==> src/rtl/seq_alu_if.sv <==
// ---------------------------------------------------------------------------
// seq_alu_if
//   Handshake bundle between an operand-issuing controller and seq_alu.
//
//   Issue side  : in_valid / in_ready with operands a, b and op_code.
//   Result side : out_valid / out_ready with alu_out, c_out and zero.
//
//   Modports
//     master : controller / consumer view (drives operands and out_ready)
//     slave  : ALU view (drives in_ready and the result fields)
// ---------------------------------------------------------------------------
interface seq_alu_if #(
    parameter int WIDTH = 8
);
    logic                   in_valid;
    logic                   in_ready;
    logic [WIDTH-1:0]       a;
    logic [WIDTH-1:0]       b;
    logic [2:0]             op_code;
    logic                   out_valid;
    logic                   out_ready;
    logic [2*WIDTH-1:0]     alu_out;
    logic                   c_out;
    logic                   zero;

    modport master (
        output in_valid,
        output a,
        output b,
        output op_code,
        output out_ready,
        input  in_ready,
        input  out_valid,
        input  alu_out,
        input  c_out,
        input  zero
    );

    modport slave (
        input  in_valid,
        input  a,
        input  b,
        input  op_code,
        input  out_ready,
        output in_ready,
        output out_valid,
        output alu_out,
        output c_out,
        output zero
    );
endinterface

==> src/rtl/seq_alu.sv <==
// ---------------------------------------------------------------------------
// seq_alu
//   Multi-cycle unsigned ALU with valid/ready handshakes on both sides.
//   One operation in flight at a time. Single-cycle ops (add, sub, and, or,
//   xor, shl) finish on the accept edge; mul (shift-add) and div (restoring)
//   produce one partial product / quotient bit per edge, WIDTH steps total.
//
//   Ports
//     clk    : rising-edge clock
//     rst_n  : synchronous active-low reset
//     bus    : seq_alu_if.slave
//                in_valid/in_ready, a, b, op_code  (issue side)
//                out_valid/out_ready, alu_out, c_out, zero  (result side)
//
//   alu_out, c_out and zero come straight from registers and read 0 outside
//   the DONE state.
// ---------------------------------------------------------------------------
module seq_alu #(
    parameter int WIDTH = 8
) (
    input  logic        clk,
    input  logic        rst_n,
    seq_alu_if.slave    bus
);
    localparam int SH_W  = $clog2(WIDTH);
    localparam int CNT_W = SH_W;
    localparam logic [CNT_W-1:0] CNT_ONE  = CNT_W'(1);
    localparam logic [CNT_W-1:0] CNT_LAST = CNT_W'(WIDTH - 1);

    localparam logic [2:0] OP_ADD = 3'b000;
    localparam logic [2:0] OP_SUB = 3'b001;
    localparam logic [2:0] OP_MUL = 3'b010;
    localparam logic [2:0] OP_AND = 3'b011;
    localparam logic [2:0] OP_OR  = 3'b100;
    localparam logic [2:0] OP_XOR = 3'b101;
    localparam logic [2:0] OP_SHL = 3'b110;
    localparam logic [2:0] OP_DIV = 3'b111;

    typedef enum logic [1:0] {
        IDLE = 2'd0,
        MUL  = 2'd1,
        DIV  = 2'd2,
        DONE = 2'd3
    } state_t;

    state_t                 state_reg;
    state_t                 state_next;

    logic [CNT_W-1:0]       cnt_reg;

    // Multiplier datapath
    logic [2*WIDTH-1:0]     acc_reg;
    logic [2*WIDTH-1:0]     mcand_reg;
    logic [WIDTH-1:0]       mplier_reg;

    // Divider datapath: quo_reg starts as the dividend and is shifted out
    // MSB-first while quotient bits are shifted in at the bottom.
    logic [WIDTH-1:0]       rem_reg;
    logic [WIDTH-1:0]       quo_reg;
    logic [WIDTH-1:0]       divisor_reg;

    // Registered outputs
    logic [2*WIDTH-1:0]     alu_out_reg;
    logic                   c_out_reg;
    logic                   zero_reg;

    logic                   accept;
    logic                   step_last;

    assign accept    = bus.in_valid && (state_reg == IDLE);
    assign step_last = (cnt_reg == CNT_LAST);

    // -----------------------------------------------------------------------
    // FSM: state register
    // -----------------------------------------------------------------------
    always_ff @(posedge clk) begin
        if (!rst_n) begin
            state_reg <= IDLE;
        end else begin
            state_reg <= state_next;
        end
    end

    // -----------------------------------------------------------------------
    // FSM: next-state logic
    // -----------------------------------------------------------------------
    always_comb begin
        state_next = state_reg;
        case (state_reg)
            IDLE: begin
                if (accept) begin
                    case (bus.op_code)
                        OP_MUL:  state_next = MUL;
                        OP_DIV:  state_next = DIV;
                        default: state_next = DONE;
                    endcase
                end
            end
            MUL, DIV: begin
                if (step_last) begin
                    state_next = DONE;
                end
            end
            DONE: begin
                if (bus.out_ready) begin
                    state_next = IDLE;
                end
            end
            default: state_next = IDLE;
        endcase
    end

    // -----------------------------------------------------------------------
    // FSM: handshake outputs
    // -----------------------------------------------------------------------
    always_comb begin
        bus.in_ready  = (state_reg == IDLE);
        bus.out_valid = (state_reg == DONE);
    end

    assign bus.alu_out = alu_out_reg;
    assign bus.c_out   = c_out_reg;
    assign bus.zero    = zero_reg;

    // -----------------------------------------------------------------------
    // Single-cycle operations, evaluated on the live inputs so the result can
    // be registered on the accept edge itself.
    // -----------------------------------------------------------------------
    logic [WIDTH:0]         add_full;
    logic [WIDTH:0]         sub_full;
    logic [WIDTH-1:0]       and_bits;
    logic [WIDTH-1:0]       or_bits;
    logic [WIDTH-1:0]       xor_bits;
    logic [2*WIDTH-1:0]     shl_full;

    assign add_full = {1'b0, bus.a} + {1'b0, bus.b};
    // The extra MSB of the difference is the borrow (a < b).
    assign sub_full = {1'b0, bus.a} - {1'b0, bus.b};
    assign shl_full = {{WIDTH{1'b0}}, bus.a} << bus.b[SH_W-1:0];

    genvar gi;
    generate
        for (gi = 0; gi < WIDTH; gi++) begin : g_logic_bit
            assign and_bits[gi] = bus.a[gi] & bus.b[gi];
            assign or_bits[gi]  = bus.a[gi] | bus.b[gi];
            assign xor_bits[gi] = bus.a[gi] ^ bus.b[gi];
        end
    endgenerate

    logic [2*WIDTH-1:0]     single_res;
    logic                   single_c;
    logic                   single_op;

    always_comb begin
        single_res = '0;
        single_c   = 1'b0;
        single_op  = 1'b1;
        case (bus.op_code)
            OP_ADD: begin
                single_res = {{WIDTH{1'b0}}, add_full[WIDTH-1:0]};
                single_c   = add_full[WIDTH];
            end
            OP_SUB: begin
                single_res = {{WIDTH{1'b0}}, sub_full[WIDTH-1:0]};
                single_c   = sub_full[WIDTH];
            end
            OP_AND:  single_res = {{WIDTH{1'b0}}, and_bits};
            OP_OR:   single_res = {{WIDTH{1'b0}}, or_bits};
            OP_XOR:  single_res = {{WIDTH{1'b0}}, xor_bits};
            OP_SHL:  single_res = shl_full;
            default: single_op  = 1'b0;
        endcase
    end

    // -----------------------------------------------------------------------
    // Iterative step logic. Step 0 is performed on the accept edge straight
    // from the bus operands, so the remaining WIDTH-1 steps finish in time for
    // out_valid to rise WIDTH cycles after accept. The source muxes select the
    // bus on that first step and the working registers afterwards.
    // -----------------------------------------------------------------------
    logic                   first_step;
    assign first_step = (state_reg == IDLE);

    logic [2*WIDTH-1:0]     acc_src;
    logic [2*WIDTH-1:0]     mcand_src;
    logic [WIDTH-1:0]       mplier_src;
    logic [2*WIDTH-1:0]     mul_sum;

    assign acc_src    = first_step ? '0                          : acc_reg;
    assign mcand_src  = first_step ? {{WIDTH{1'b0}}, bus.a}      : mcand_reg;
    assign mplier_src = first_step ? bus.b                       : mplier_reg;
    // Partial products never exceed 2*WIDTH bits, so no carry is lost here.
    assign mul_sum    = acc_src + (mplier_src[0] ? mcand_src : '0);

    logic [WIDTH-1:0]       rem_src;
    logic [WIDTH-1:0]       quo_src;
    logic [WIDTH-1:0]       divisor_src;
    logic [WIDTH:0]         rem_shift;
    logic                   div_ge;
    logic [WIDTH-1:0]       rem_step;
    logic [WIDTH-1:0]       quo_step;

    assign rem_src     = first_step ? '0    : rem_reg;
    assign quo_src     = first_step ? bus.a : quo_reg;
    assign divisor_src = first_step ? bus.b : divisor_reg;

    assign rem_shift = {rem_src, quo_src[WIDTH-1]};
    assign div_ge    = (rem_shift >= {1'b0, divisor_src});
    // When div_ge holds the true difference is below the divisor, so the
    // WIDTH-bit subtraction is exact. A zero divisor always subtracts, which
    // yields an all-ones quotient and leaves the dividend as the remainder.
    assign rem_step  = div_ge ? (rem_shift[WIDTH-1:0] - divisor_src)
                              : rem_shift[WIDTH-1:0];
    assign quo_step  = {quo_src[WIDTH-2:0], div_ge};

    // -----------------------------------------------------------------------
    // Result load selection for the output registers.
    // -----------------------------------------------------------------------
    logic                   load_res;
    logic [2*WIDTH-1:0]     res_val;
    logic                   res_c;
    logic                   clear_res;

    always_comb begin
        load_res = 1'b0;
        res_val  = '0;
        res_c    = 1'b0;
        case (state_reg)
            IDLE: begin
                if (accept && single_op) begin
                    load_res = 1'b1;
                    res_val  = single_res;
                    res_c    = single_c;
                end
            end
            MUL: begin
                if (step_last) begin
                    load_res = 1'b1;
                    res_val  = mul_sum;
                    res_c    = |mul_sum[2*WIDTH-1:WIDTH];
                end
            end
            DIV: begin
                if (step_last) begin
                    load_res = 1'b1;
                    res_val  = {rem_step, quo_step};
                    res_c    = (divisor_reg == '0);
                end
            end
            default: ;
        endcase
    end

    assign clear_res = (state_reg == DONE) && bus.out_ready;

    // -----------------------------------------------------------------------
    // Datapath registers
    // -----------------------------------------------------------------------
    always_ff @(posedge clk) begin
        if (!rst_n) begin
            cnt_reg     <= '0;
            acc_reg     <= '0;
            mcand_reg   <= '0;
            mplier_reg  <= '0;
            rem_reg     <= '0;
            quo_reg     <= '0;
            divisor_reg <= '0;
            alu_out_reg <= '0;
            c_out_reg   <= 1'b0;
            zero_reg    <= 1'b0;
        end else begin
            // Counter: step 0 happens at accept, so the first stored count is 1.
            // It wraps back to 0 on the final step.
            if (accept) begin
                cnt_reg <= CNT_ONE;
            end else if (state_reg == MUL || state_reg == DIV) begin
                cnt_reg <= cnt_reg + CNT_ONE;
            end

            // Both iterative datapaths are primed on every accept; only the
            // one matching the entered state keeps stepping.
            if (accept || state_reg == MUL) begin
                acc_reg    <= mul_sum;
                mcand_reg  <= {mcand_src[2*WIDTH-2:0], 1'b0};
                mplier_reg <= {1'b0, mplier_src[WIDTH-1:1]};
            end

            if (accept || state_reg == DIV) begin
                rem_reg     <= rem_step;
                quo_reg     <= quo_step;
                divisor_reg <= divisor_src;
            end

            if (load_res) begin
                alu_out_reg <= res_val;
                c_out_reg   <= res_c;
                zero_reg    <= (res_val == '0);
            end else if (clear_res) begin
                alu_out_reg <= '0;
                c_out_reg   <= 1'b0;
                zero_reg    <= 1'b0;
            end
        end
    end

endmodule

==> src/flat_wrapper.sv <==
// flat-port wrapper written by rule: the top's interface ports become plain ports
module seq_alu_flat 
#(
    parameter int WIDTH = 8
)
  (clk, rst_n, bus_in_valid, bus_a, bus_b, bus_op_code, bus_out_ready, bus_in_ready, bus_out_valid, bus_alu_out, bus_c_out, bus_zero);
  seq_alu_if #(.WIDTH(WIDTH)) bus_i ();
  input  logic clk;
  input  logic rst_n;
  input wire logic [$bits(bus_i.in_valid)-1:0] bus_in_valid;
  input wire logic [$bits(bus_i.a)-1:0] bus_a;
  input wire logic [$bits(bus_i.b)-1:0] bus_b;
  input wire logic [$bits(bus_i.op_code)-1:0] bus_op_code;
  input wire logic [$bits(bus_i.out_ready)-1:0] bus_out_ready;
  output wire logic [$bits(bus_i.in_ready)-1:0] bus_in_ready;
  output wire logic [$bits(bus_i.out_valid)-1:0] bus_out_valid;
  output wire logic [$bits(bus_i.alu_out)-1:0] bus_alu_out;
  output wire logic [$bits(bus_i.c_out)-1:0] bus_c_out;
  output wire logic [$bits(bus_i.zero)-1:0] bus_zero;
  assign bus_i.in_valid = bus_in_valid;
  assign bus_i.a = bus_a;
  assign bus_i.b = bus_b;
  assign bus_i.op_code = bus_op_code;
  assign bus_i.out_ready = bus_out_ready;
  assign bus_in_ready = bus_i.in_ready;
  assign bus_out_valid = bus_i.out_valid;
  assign bus_alu_out = bus_i.alu_out;
  assign bus_c_out = bus_i.c_out;
  assign bus_zero = bus_i.zero;
  seq_alu #(.WIDTH(WIDTH)) u_core (.clk(clk), .rst_n(rst_n), .bus(bus_i));
endmodule
==> config.mk <==
export PLATFORM = ihp-sg13g2
export DESIGN_NAME = seq_alu_flat
export DESIGN_NICKNAME = d
export VERILOG_FILES = /design/src/rtl/seq_alu_if.sv /design/src/rtl/seq_alu.sv /design/src/flat_wrapper.sv
export SDC_FILE = /design/constraint.sdc
export NUM_CORES = 1
export LEC_CHECK = 0
export ABC_AREA = 1
export BUFFER_PORTS_ARGS = -buffer_cell sg13g2_buf_2
export CAP_MARGIN = 20
export CELL_PAD_IN_SITES_DETAIL_PLACEMENT = 2
export CELL_PAD_IN_SITES_GLOBAL_PLACEMENT = 2
export CORE_UTILIZATION = 38
export DETAILED_ROUTE_END_ITERATION = 8
export GPL_TIMING_DRIVEN = 0
export PLACE_DENSITY = 0.81
export SLEW_MARGIN = 20
export SYNTH_ARGS = -nofsm -noshare
export SYNTH_HDL_FRONTEND = slang
export SYNTH_SLANG_ARGS = --single-unit
==> constraint.sdc <==
create_clock -name clk -period 3 [get_ports clk]
set_clock_uncertainty 0.2 [all_clocks]
set_input_delay 0.6 -clock clk [delete_from_list [all_inputs] [get_ports clk]]
set_output_delay 0.6 -clock clk [all_outputs]
set_load 0.05 [all_outputs]
After elaboration in Yosys (flattened, before gate mapping)
Index checks and enable logic that the tools add are counted.

word-level totals
  bits in registers = 85
  output and inout bits = 20
  logic and storage cells = 109

operators by class
  add/sub/neg operators = 5
  magnitude comparators = 1
  equal/unequal tests = 14
  shift operators = 1
  muxes and demuxes = 34
  bitwise operators = 25
  reductions and logical operators = 17

operators by type and width
  operator                                        number
  2-to-1 mux 16 bit                               8
  case mux 16 bit (6 select lines)                1
  case mux 16 bit (3 select lines)                1
  2-to-1 mux 8 bit                                5
  adder 16 bit                                    1
  logical NOT 16 bit                              1
  << shifter 8 x 3 -> 16 bit                      1
  == test 3 bit (second input constant)           5
  2-to-1 mux 1 bit                                11
  adder 8 x 8 -> 9 bit                            1
  greater-or-equal comparator 9 x 8 -> 1 bit      1
  subtractor 8 x 8 -> 9 bit                       1
  AND 1 bit                                       8
  logical NOT 8 bit                               1
  bitwise OR 1 bit                                8
  OR reduction 8 bit                              1
  subtractor 8 bit                                1
  bitwise XOR 1 bit                               8
  == test 3 x 2 -> 1 bit (second input constant)  2
  2-to-1 mux 2 bit                                3
  case mux 2 bit (3 select lines)                 1
  OR reduction 6 bit                              1
  == test 2 bit (second input constant)           2
  != test 2 x 1 -> 1 bit (second input constant)  2
  15 further kinds                                22

Logic depth before layout (Yosys ltp)
Gate-level depths: netlist of run 1.

  depth in word-level cells = 8
  gate-level depth with buffers = 27
  depth with buffers taken out = 26

Worst setup path before layout of run 1
Ideal clock, no wire load.

  kind = input -> register
  start point = input port bus_a[1]
  end point = register u_core.zero_reg (netlist: u_core.bus.zero)
  library setup time = 0.124 ns
  arrival = 2.381 ns
  data required time = 2.676 ns
  path slack = 0.295 ns
  stages on the path = 22
  cell sequence = buf_1 nand2_1 nand2_2 nand3_1 o21ai_1 nand3_1 nand2_2 nand2_2 nand2_2 nand3_1 nand2_2 nand3_1 nand2_2 nand3_1 nand2_2 xnor2_1 nor2_2 nor2_2 nand3_1 nor2_2 nand2_2 a21oi_2

on the way
  cells in the longest elaborated chain, start to end = 7
  elaborated cells between the ends (all ways) = 17
  classes of those cells = add/sub (3); shift (1); mux (9); bitwise (3); reduce/logical (1)

RTL lines
  element                               line                RTL
  from (decl)                           flat_wrapper.sv:11  input wire logic [$bits(bus_i.a)-1:0] bus_a;
  2-to-1 mux 16 bit                     seq_alu.sv:190      assign mcand_src = first_step ? {{WIDTH{1'b0}}, bus.a} : mcand_reg;
  2-to-1 mux 16 bit                     seq_alu.sv:193      assign mul_sum = acc_src + (mplier_src[0] ? mcand_src : '0);
  adder 16 bit                          seq_alu.sv:193
  2-to-1 mux 16 bit                     seq_alu.sv:237      if (step_last) begin
  case mux 16 bit (3 select lines) (*)  seq_alu.sv:228      case (state_reg)
  logical NOT 16 bit (*)                seq_alu.sv:297      zero_reg <= (res_val == '0);
  2-to-1 mux 1 bit (*)                  seq_alu.sv:294      if (load_res) begin
  to (signal assigned)                  seq_alu.sv:297
  to (decl)                             seq_alu.sv:65       logic zero_reg;

Mark *: on every way between the ends. The rest lies on a longest branch, timed or not.
A chain may end at the register's enable or synchronous reset.

Final worst setup path of run 1
  start point = register u_core.state_reg[0]
  end point = register u_core.mcand_reg[4]

on the way
  cells in the longest elaborated chain, start to end = 3
  elaborated cells between the ends (all ways) = 5
  classes of those cells = eq/ne (1); mux (1); reduce/logical (3)

RTL lines
  element                 line                           RTL
  from (decl)             seq_alu.sv:46                  state_t state_reg;
  from (signal assigned)  seq_alu.sv:80                  state_reg <= state_next;
  logical NOT 2 bit       seq_alu.sv:70, seq_alu.sv:182
  logical AND 1 bit       seq_alu.sv:70                  assign accept = bus.in_valid && (state_reg == IDLE);
  logical OR 1 bit        seq_alu.sv:282                 if (accept || state_reg == MUL) begin
  to (signal assigned)    seq_alu.sv:284                 mcand_reg <= {mcand_src[2*WIDTH-2:0], 1'b0};
  to (decl)               seq_alu.sv:53                  logic [2*WIDTH-1:0] mcand_reg;

Several ways; a longest one is shown, not always the timed one.

==> run metrics, run 1 <==
remaining antenna violation count=0; worst hold path endpoint=u_core.quo_reg[7]$_SDFFE_PN0P_; clock slew at reported path FFs=0.03 ns; failing checks=fanout limit, setup timing; placed cell areas=12400 µm²; R2R cell count=35; Primary FF master, synth=dfrbpq_1; post-synthesis simple-gate area fraction=28.4%; crit path max-delay cell type=dfrbpq_2; Synth area leaders=dfrbpq_1 37%, nand2_1 11%, a21oi_1 9.8%; chip width=207 µm; initial antenna violation count=0; synthesized flop and latch total=85; Rel. slew slack=73.3%; DR vias=7233; Root Driver=buf_8; Yosys top cell by area=dfrbpq_1; fin worst setup slack=-0.294 ns; Cells after Synth=919; endpoint type of the worst setup path=register; # setup viols final=5; die area=42800 µm²; proportion of layout cells with a drive suffix above 1=11.1%; max-cap check violation count=0; CTS tree=done; Well Taps=0; Design Area, Final=14200 µm²; Starting Density=38.5%; NumNets Final=1205; commonest non-fill, non-tap cells in the layout=156 x nand2_1, 143 x buf_1, 124 x inv_1; largest net degree at the start of global routing=17; H-tree depth=4; Setup crit start kind=register; Total Routed Length=39.3 mm; Rows=45; post-synthesis sequential area ratio=37.1%; number of I/O pins=43; CP peak stage delay=0.20 ns; global-route congestion overflow total=0; DRC violations left=0; largest family of logic cells by synthesized area=simple AND/OR/NAND/NOR gates; syn_area_per_cell=12.2 µm²; worst r2r src=u_core.state_reg[0]$_SDFFE_PN0P_; most common cell after layout, fill and taps aside=nand2_1; die height=207 µm; CP Data Arrival Time=3.25 ns; final instance count without filler cells=1191; initial drt markers=455; dpl cells=1074; WP data required=2.96 ns; mux cell area share after synthesis=0.323%; synth unique cells=32; worst slew pin tran=0.670 ns; vias per cell=6.07; yosys warns=1; CTS Buf Count=17; Fmax achieved=0.304 GHz; wire length per cell=33.0 µm; sequential cell area=4170 µm²; Slew Limit Fails=0; Skew-Pair Late Insertion Delay=0.31 ns; hold_sp=u_core.quo_reg[7]$_SDFFE_PN0P_; Inserted Diodes=0; post-synthesis cell area=11200 µm²; Period minus WS final=3.29 ns; Synth top area share=37.1%; cell area power density=286 nW/µm²; first-pass GRT wire length=53.7 mm; GR Util All Layers=11.4%; Hold Vio Cnt, Final=0; status=finished, violations left; Worst Hold Class=reg2reg; hold depth=2; fillcell total=2056; HPWL after DPL=28.3 mm; CTS Sinks=85; xor/xnor share of the synthesized area=3.49%; gp weighted congestion=0.468; cell mode on critical path=buf_1; total power draw=4.06 mW; leakage=969 nW; Crit Path Max Fanout=8; RSZ-0062 raised after global routing=yes; period utilisation layout=110%; vias in the first global route=7302; Compound-Gate Fraction of Synth Area=21.5%; Initial DRT Pass Iterations=5; Setup Slack @ Placement=-0.781 ns; Worst R2R End=u_core.mcand_reg[4]$_SDFFE_PN0P_; Multi-input gate area=6090 µm²; peak supply drop=0.00722 V; area delta synth->final=26.6%; max-fanout violation count=1; Worst R2R Setup Slack=-0.29 ns; worst setup path startpoint=u_core.state_reg[0]$_SDFFE_PN0P_; Setup CP Type=reg2reg; IO Port Bufs=31; clk buf depth=2; core footprint=29100 µm²
-- repair_timing --
action	in CTS	in global routing
resized for setup	27	27
pin swaps	11	25
hold buffers	0	0
endpoints found under the setup margin	26	12
setup buffers	29	61
-- area by class of cell --
class | instances | share of cell area [%]
multi-input combinational | 671 | 42.9
clock buffer | 17 | 5.28
buffer | 47 | 3.15
tie | 85 | 4.34
inverter | 115 | 4.43
clock inverter | 11 | 0.422
timing repair buffer | 160 | 10.2
sequential | 85 | 29.3
-- stage by stage --
stage / utilization (%) / hold WS (ns) / TNS (ns)
CTS: 46.5 / 0.0975 / -0.0111
floorplan: - / 0.0656 / 0
global route: 48.7 / 0.121 / -2.58
finish: 48.7 / 0.101 / -0.648
global placement: 41.6 / 0.0780 / -0.916
detailed placement: 42.5 / 0.0888 / -7.18
-- worst max path at each step --
stage / endpoint / slack [ns] / depth (start not counted)
final: u_core.mcand_reg[4]$_SDFFE_PN0P_ / -0.29 / 35
after global routing: u_core.mcand_reg[4]$_SDFFE_PN0P_ / -0.51 / 35
after CTS: u_core.bus.zero$_SDFFE_PN0P_ / -0.01 / 25
after detailed placement: u_core.bus.zero$_SDFFE_PN0P_ / -0.78 / 21
after global placement: u_core.bus.c_out$_SDFFE_PN0P_ / -0.30 / 21
after floorplan: u_core.bus.zero$_SDFFE_PN0P_ / 0.30 / 22
-- power by group --
group | total [mW] | internal [mW] | switching (mW)
registers | 1.77 | 1.72 | 0.0588
logic | 1.07 | 0.375 | 0.692
clock network | 1.21 | 0.810 | 0.404
-- synth_stat cells, types with 14 or more instances --
library cell and n:
o21ai_1 105, nor2b_1 22, nand3_1 49, nor2_1 73, a21oi_1 121, dfrbpq_1 85
nand2_1 164, a22oi_1 17, xnor2_1 14, inv_1 114, buf_1 39, nand2_2 22
-- critical path: cells and delay by family (launching register included) --
family / cells / cell delay [ns]
buf+inv: 30 / 2.26
compound gates: 3 / 0.30
flops: 1 / 0.20
simple gates: 2 / 0.17
-- kinds of logic (layout without fill, tap and decap cells) --
group	Yosys count	after routing
and+or+nand+nor	386	386
AOI/OAI and AO/OA	256	256
xor gates and xnor gates	27	27
muxes	2	2
other	1	85
DFF	85	85
buffers and inverters	162	350
-- layer usage --
metal   track usage (%)  wire, µm
Metal2             29.2     21700
Metal3             17.0     15800
Metal4            0.458      1720
Metal5                0        59
No activity file was read; power rests on OpenSTA's default activity.
==> inputs of run 2 (changes only) <==
CORE_MARGIN = 25   (was default)
SKIP_LAST_GASP = 1   (was default)
==> run 2 against run 1 <==
Total power fell by 1.6%. The flow still finishes with violations (fanout limit, setup timing). Combinational power fell by 7%. Sequential share of layout area grew 0.42 points. Core utilization shrank 0.69 points. Worst hold slack lost 0.010 ns. Largest cell class unchanged.
==> run metrics, run 2 (same netlist as run 1, synthesis figures left out) <==
status=finished, violations left; failing checks=fanout limit, setup timing; Setup Slack @ Placement=-0.916 ns; endpoint type of the worst setup path=register; RSZ-0062 raised after global routing=yes; remaining antenna violation count=0; NumNets Final=1181; area delta synth->final=24.8%; wire length on Metal2=20.5 mm; IO Port Bufs=31; Setup CP Type=in2reg; worst hold path endpoint=u_core.mcand_reg[7]$_SDFFE_PN0P_; hold_sp=u_core.mcand_reg[7]$_SDFFE_PN0P_; CP Data Arrival Time=3.00 ns; first-pass GRT wire length=53.9 mm; CTS Buf Count=17; largest net degree at the start of global routing=17; peak supply drop=0.00765 V; max-fanout violation count=1; Metal3 WL=15.9 mm; Period minus WS final=3.01 ns; Crit Path Max Fanout=8; core footprint=29100 µm²; H-tree depth=4; Starting Density=38.5%; HPWL after DPL=28.7 mm; Inserted Diodes=0; clk buf depth=2; Worst R2R Setup Slack=0 ns; Fmax achieved=0.333 GHz; worst slew pin tran=0.689 ns; Worst Hold Class=reg2reg; vias in the first global route=7257; Initial DRT Pass Iterations=5; CTS Sinks=85; initial antenna violation count=0; DRC violations left=0; Rel. slew slack=72.5%; Root Driver=buf_8; fin worst setup slack=-0.00512 ns; Hold Vio Cnt, Final=0; Well Taps=0; number of I/O pins=43; hold depth=2; worst hold slack=0.0908 ns; initial drt markers=451; Total Routed Length=37.5 mm; chip width=222 µm; R2R cell count=27; Slew Limit Fails=0; vias per cell=6.06; total power draw=3.99 mW; Post-CTS Hold Buffers=0; gp weighted congestion=0.537; worst r2r src=u_core.state_reg[0]$_SDFFE_PN0P_; cell area power density=285 nW/µm²; period utilisation layout=100%; leakage=979 nW; clock slew at reported path FFs=0.03 ns; max-cap check violation count=0; wire length per cell=32.1 µm; GR Util All Layers=9.95%; # setup viols final=1; WP data required=2.99 ns; routed length on Metal4=1.04 mm; Skew-Pair Late Insertion Delay=0.31 ns; CTS tree=done; Setup crit start kind=input pin; die area=49200 µm²; DR vias=7073; global-route congestion overflow total=0; Worst R2R End=u_core.bus.zero$_SDFFE_PN0P_; fillcell total=2063; commonest non-fill, non-tap cells in the layout=150 x nand2_1, 125 x inv_1, 123 x buf_1; most common cell after layout, fill and taps aside=nand2_1; Rows=45; die height=222 µm; proportion of layout cells with a drive suffix above 1=12.6%
==> run 2: repair_timing <==
action                     CTS  global route
pin swaps                   17            32
setup buffers               26            40
gates resized for setup     36            34
setup endpoints to repair   27            13
==> run 2: how the worst max path moves through the flow <==
stage / end / startpoint / cells after the start
CTS: u_core.bus.c_out$_SDFFE_PN0P_ / u_core.state_reg[1]$_SDFFE_PN0P_ / 25
detailed placement: u_core.bus.zero$_SDFFE_PN0P_ / u_core.state_reg[0]$_SDFFE_PN0P_ / 22
floorplan: u_core.bus.zero$_SDFFE_PN0P_ / bus_a[1] / 22
global placement: u_core.bus.zero$_SDFFE_PN0P_ / bus_b[1] / 25
global route: u_core.bus.zero$_SDFFE_PN0P_ / u_core.state_reg[0]$_SDFFE_PN0P_ / 27
finish: u_core.bus.zero$_SDFFE_PN0P_ / bus_b[0] / 24
==> run 2: per-layer routing <==
layer | vias to the layer above | part of all wire (%) | track usage [%]
Metal1 | 3488 | - | -
Metal2 | 3413 | 55 | 25.5
Metal3 | 168 | 42 | 15.2
Metal4 | 4 | 2.8 | 0.226
Metal5 | - | 0.043 | 0
==> run 2: stage by stage <==
| stage | util [%] | std cells | TNS (ns) | area, µm² |
|---|---|---|---|---|
| floorplan | - | 1003 | 0 | 11800 |
| global placement | 41.6 | 1034 | -1.30 | 12100 |
| detailed placement | 42.5 | 1074 | -8.24 | 12400 |
| CTS | 46.5 | 1128 | 0 | 13500 |
| global route | 48.0 | 1167 | -0.870 | 14000 |
| finish | 48.0 | 1167 | -0.00512 | 14000 |
==> run 2: power by group <==
part	switching (mW)	internal (mW)
Combinational	0.660	0.340
Clock	0.408	0.810
Sequential	0.0562	1.72
==> run 2: area by class of cell <==
type | instances | area (µm²) | share of cell area, %
Clock buffer | 17 | 749 | 5.35
Buffer | 47 | 412 | 2.94
Timing Repair Buffer | 136 | 1190 | 8.53
Tie cell | 85 | 617 | 4.41
Inverter | 115 | 631 | 4.51
Sequential cell | 85 | 4170 | 29.8
Clock inverter | 11 | 59.9 | 0.428
Multi-Input combinational cell | 671 | 6170 | 44.1
==> run 2: worst max-delay path, cell delays in order <==
cell and delay (ns):
buf_2 0.06, buf_2 0.12, nand2_2 0.13, nand2_2 0.08
buf_8 0.09, nand3_1 0.12, o21ai_1 0.20, nand3_1 0.13
nand2_2 0.07, nand2_2 0.05, nand2_2 0.04, nand3_1 0.15
buf_1 0.12, buf_1 0.08, nand2b_1 0.05, xor2_1 0.17
nor2_1 0.11, a221oi_1 0.13, nand2_2 0.12, nor2_1 0.07
nand3_1 0.11, nor2_2 0.08, nand2_2 0.06, a21oi_2 0.06
==> inputs of run 3 (changes only) <==
CORE_UTILIZATION = 41   (was 38)
PLACE_DENSITY = 0.87   (was 0.81)
clock period = 3.57 ns   (was 3 ns; I/O delays follow)
==> run 3 against run 2 <==
The flow finishes with violations (fanout limit). Global-route usage increased by 0.29 points. Setup slack improved by 0.23 ns. Routed wire length decreased by 5.2%. First-iteration DRC count decreased by 4.7%. Worst hold slack improved by 0.0061 ns. Count of clock-buffer cells in the layout unchanged. Critical path depth increased by 4. Combinational power decreased by 26%. Largest cell class unchanged.
==> run metrics, run 3 (same netlist as run 1, synthesis figures left out) <==
H-tree depth=4; Skew-Pair Late Insertion Delay=0.31 ns; Worst Hold Class=reg2reg; peak supply drop=0.0125 V; largest net degree at the start of global routing=17; failing checks=fanout limit; switching share of power=27.6%; remaining antenna violation count=0; wire length on Metal2=18.6 mm; endpoint type of the worst setup path=register; Setup crit start kind=register; commonest non-fill, non-tap cells in the layout=162 x nand2_1, 125 x inv_1, 120 x a21oi_1; initial antenna violation count=0; Hold Vio Cnt, Final=0; Fmax achieved=0.299 GHz; CTS tree=done; worst hold slack=0.0969 ns; Starting Density=41.9%; IO Port Bufs=31; R2R cell count=28; core footprint=26800 µm²; # setup viols final=0; global-route congestion overflow total=0; GR Util All Layers=10.2%; initial drt markers=430; CTS Sinks=85; max-cap check violation count=0; routed length on Metal4=1.67 mm; DRC violations left=0; fillcell total=1924; DR vias=6829; clock share of power=31.3%; Inserted Diodes=0; vias in the first global route=7123; max-fanout violation count=1; Well Taps=0; clock slew at reported path FFs=0.03 ns; Metal3 WL=15.3 mm; CTS Buf Count=17; cell area power density=244 nW/µm²; die area=46400 µm²; hold_sp=u_core.mcand_reg[7]$_SDFFE_PN0P_; wire length per cell=32.1 µm; clk buf depth=2; vias per cell=6.16; gp weighted congestion=0.509; cell mode on critical path=nand2_2; Gate power share=22.7%; Crit Path Max Fanout=8; HPWL after DPL=28.1 mm; NumNets Final=1123; Worst R2R End=u_core.bus.zero$_SDFFE_PN0P_; Worst R2R Setup Slack=0.22 ns; chip width=215 µm; Rows=43; Slew Limit Fails=0; status=finished, violations left; CP peak stage delay=0.24 ns; Root Driver=buf_8; number of I/O pins=43; WP data required=3.56 ns; worst hold path endpoint=u_core.mcand_reg[7]$_SDFFE_PN0P_; Rel. slew slack=74.3%; period utilisation layout=93.7%; fin worst setup slack=0.225 ns; Initial DRT Pass Iterations=5; leakage=860 nW; Period minus WS final=3.35 ns; Setup Slack @ Placement=-0.206 ns; sequential power share=46.0%; Total Routed Length=35.6 mm; worst r2r src=u_core.state_reg[1]$_SDFFE_PN0P_; hold depth=2; most common cell after layout, fill and taps aside=nand2_1; worst setup path startpoint=u_core.state_reg[1]$_SDFFE_PN0P_; die height=215 µm; setup TNS=0 ns; proportion of layout cells with a drive suffix above 1=9.02%; CP Data Arrival Time=3.33 ns; worst slew pin tran=0.645 ns; Internal=2.35 mW; area delta synth->final=18.4%; crit path max-delay cell type=dfrbpq_1; Psw=893 µW; first-pass GRT wire length=52.4 mm; Setup CP Type=reg2reg
## run 3: worst max path at each step
stage | endpoint | slack [ns] | depth (start not counted)
2_1_floorplan | u_core.bus.zero$_SDFFE_PN0P_ | 0.75 | 22
3_3_place_gp | u_core.bus.zero$_SDFFE_PN0P_ | 0.14 | 25
3_5_place_dp | u_core.bus.zero$_SDFFE_PN0P_ | -0.21 | 22
4_1_cts | u_core.bus.zero$_SDFFE_PN0P_ | 0.14 | 23
5_1_grt | u_core.bus.c_out$_SDFFE_PN0P_ | -0.03 | 27
6_report | u_core.bus.zero$_SDFFE_PN0P_ | 0.22 | 28
## run 3: critical path, delay by kind of cell (launching register included)
kind	cells	cell delay, ns
and+or+nand+nor	19	1.63
buffers and inverters	6	0.76
AOI/OAI and AO/OA	2	0.25
DFF	1	0.24
xor gates and xnor gates	1	0.11
## run 3: final cells by class
cell class | instances | area [µm²] | area share (%)
multi-input combinational | 671 | 6030 | 45.4
timing repair buffer | 78 | 635 | 4.78
inverter | 115 | 628 | 4.72
buffer | 47 | 401 | 3.02
clock buffer | 17 | 749 | 5.64
clock inverter | 11 | 59.9 | 0.451
sequential | 85 | 4160 | 31.3
tie | 85 | 617 | 4.64
## run 3: metrics by stage
stage                     total power [mW]  util, %  cells  area, µm²
after floorplan                       1.94        -   1003      11800
after global placement                2.14     45.3   1034      12100
after detailed placement              2.20     46.3   1074      12400
after CTS                             3.24     49.4   1103      13200
after global routing                  3.38     49.7   1109      13300
final                                 3.24     49.7   1109      13300
## run 3: power groups by stage
| stage | Clock, mW | Sequential [mW] | Combinational [mW] |
|---|---|---|---|
| global placement | 0 | 1.49 | 0.649 |
| detailed placement | 0 | 1.50 | 0.704 |
| finish | 1.01 | 1.49 | 0.736 |
| global route | 1.07 | 1.50 | 0.813 |
| CTS | 1.03 | 1.49 | 0.721 |
| floorplan | 0 | 1.50 | 0.447 |
## run 3: metal layers
metal   GRT usage, %  part of all wire (%)  vias to the layer above
Metal5             0                 0.087                        -
Metal4         0.220                   4.7                        2
Metal3          15.7                    43                      191
Metal2          26.2                    52                     3267
Metal1             -                     -                     3369
## run 3: timing repair
item | CTS | global route
gates resized for setup | 2 | 7
pin swaps | 1 | 5
setup buffers | 1 | 6
hold buffers | 0 | 0
setup endpoints to repair | 4 | 3
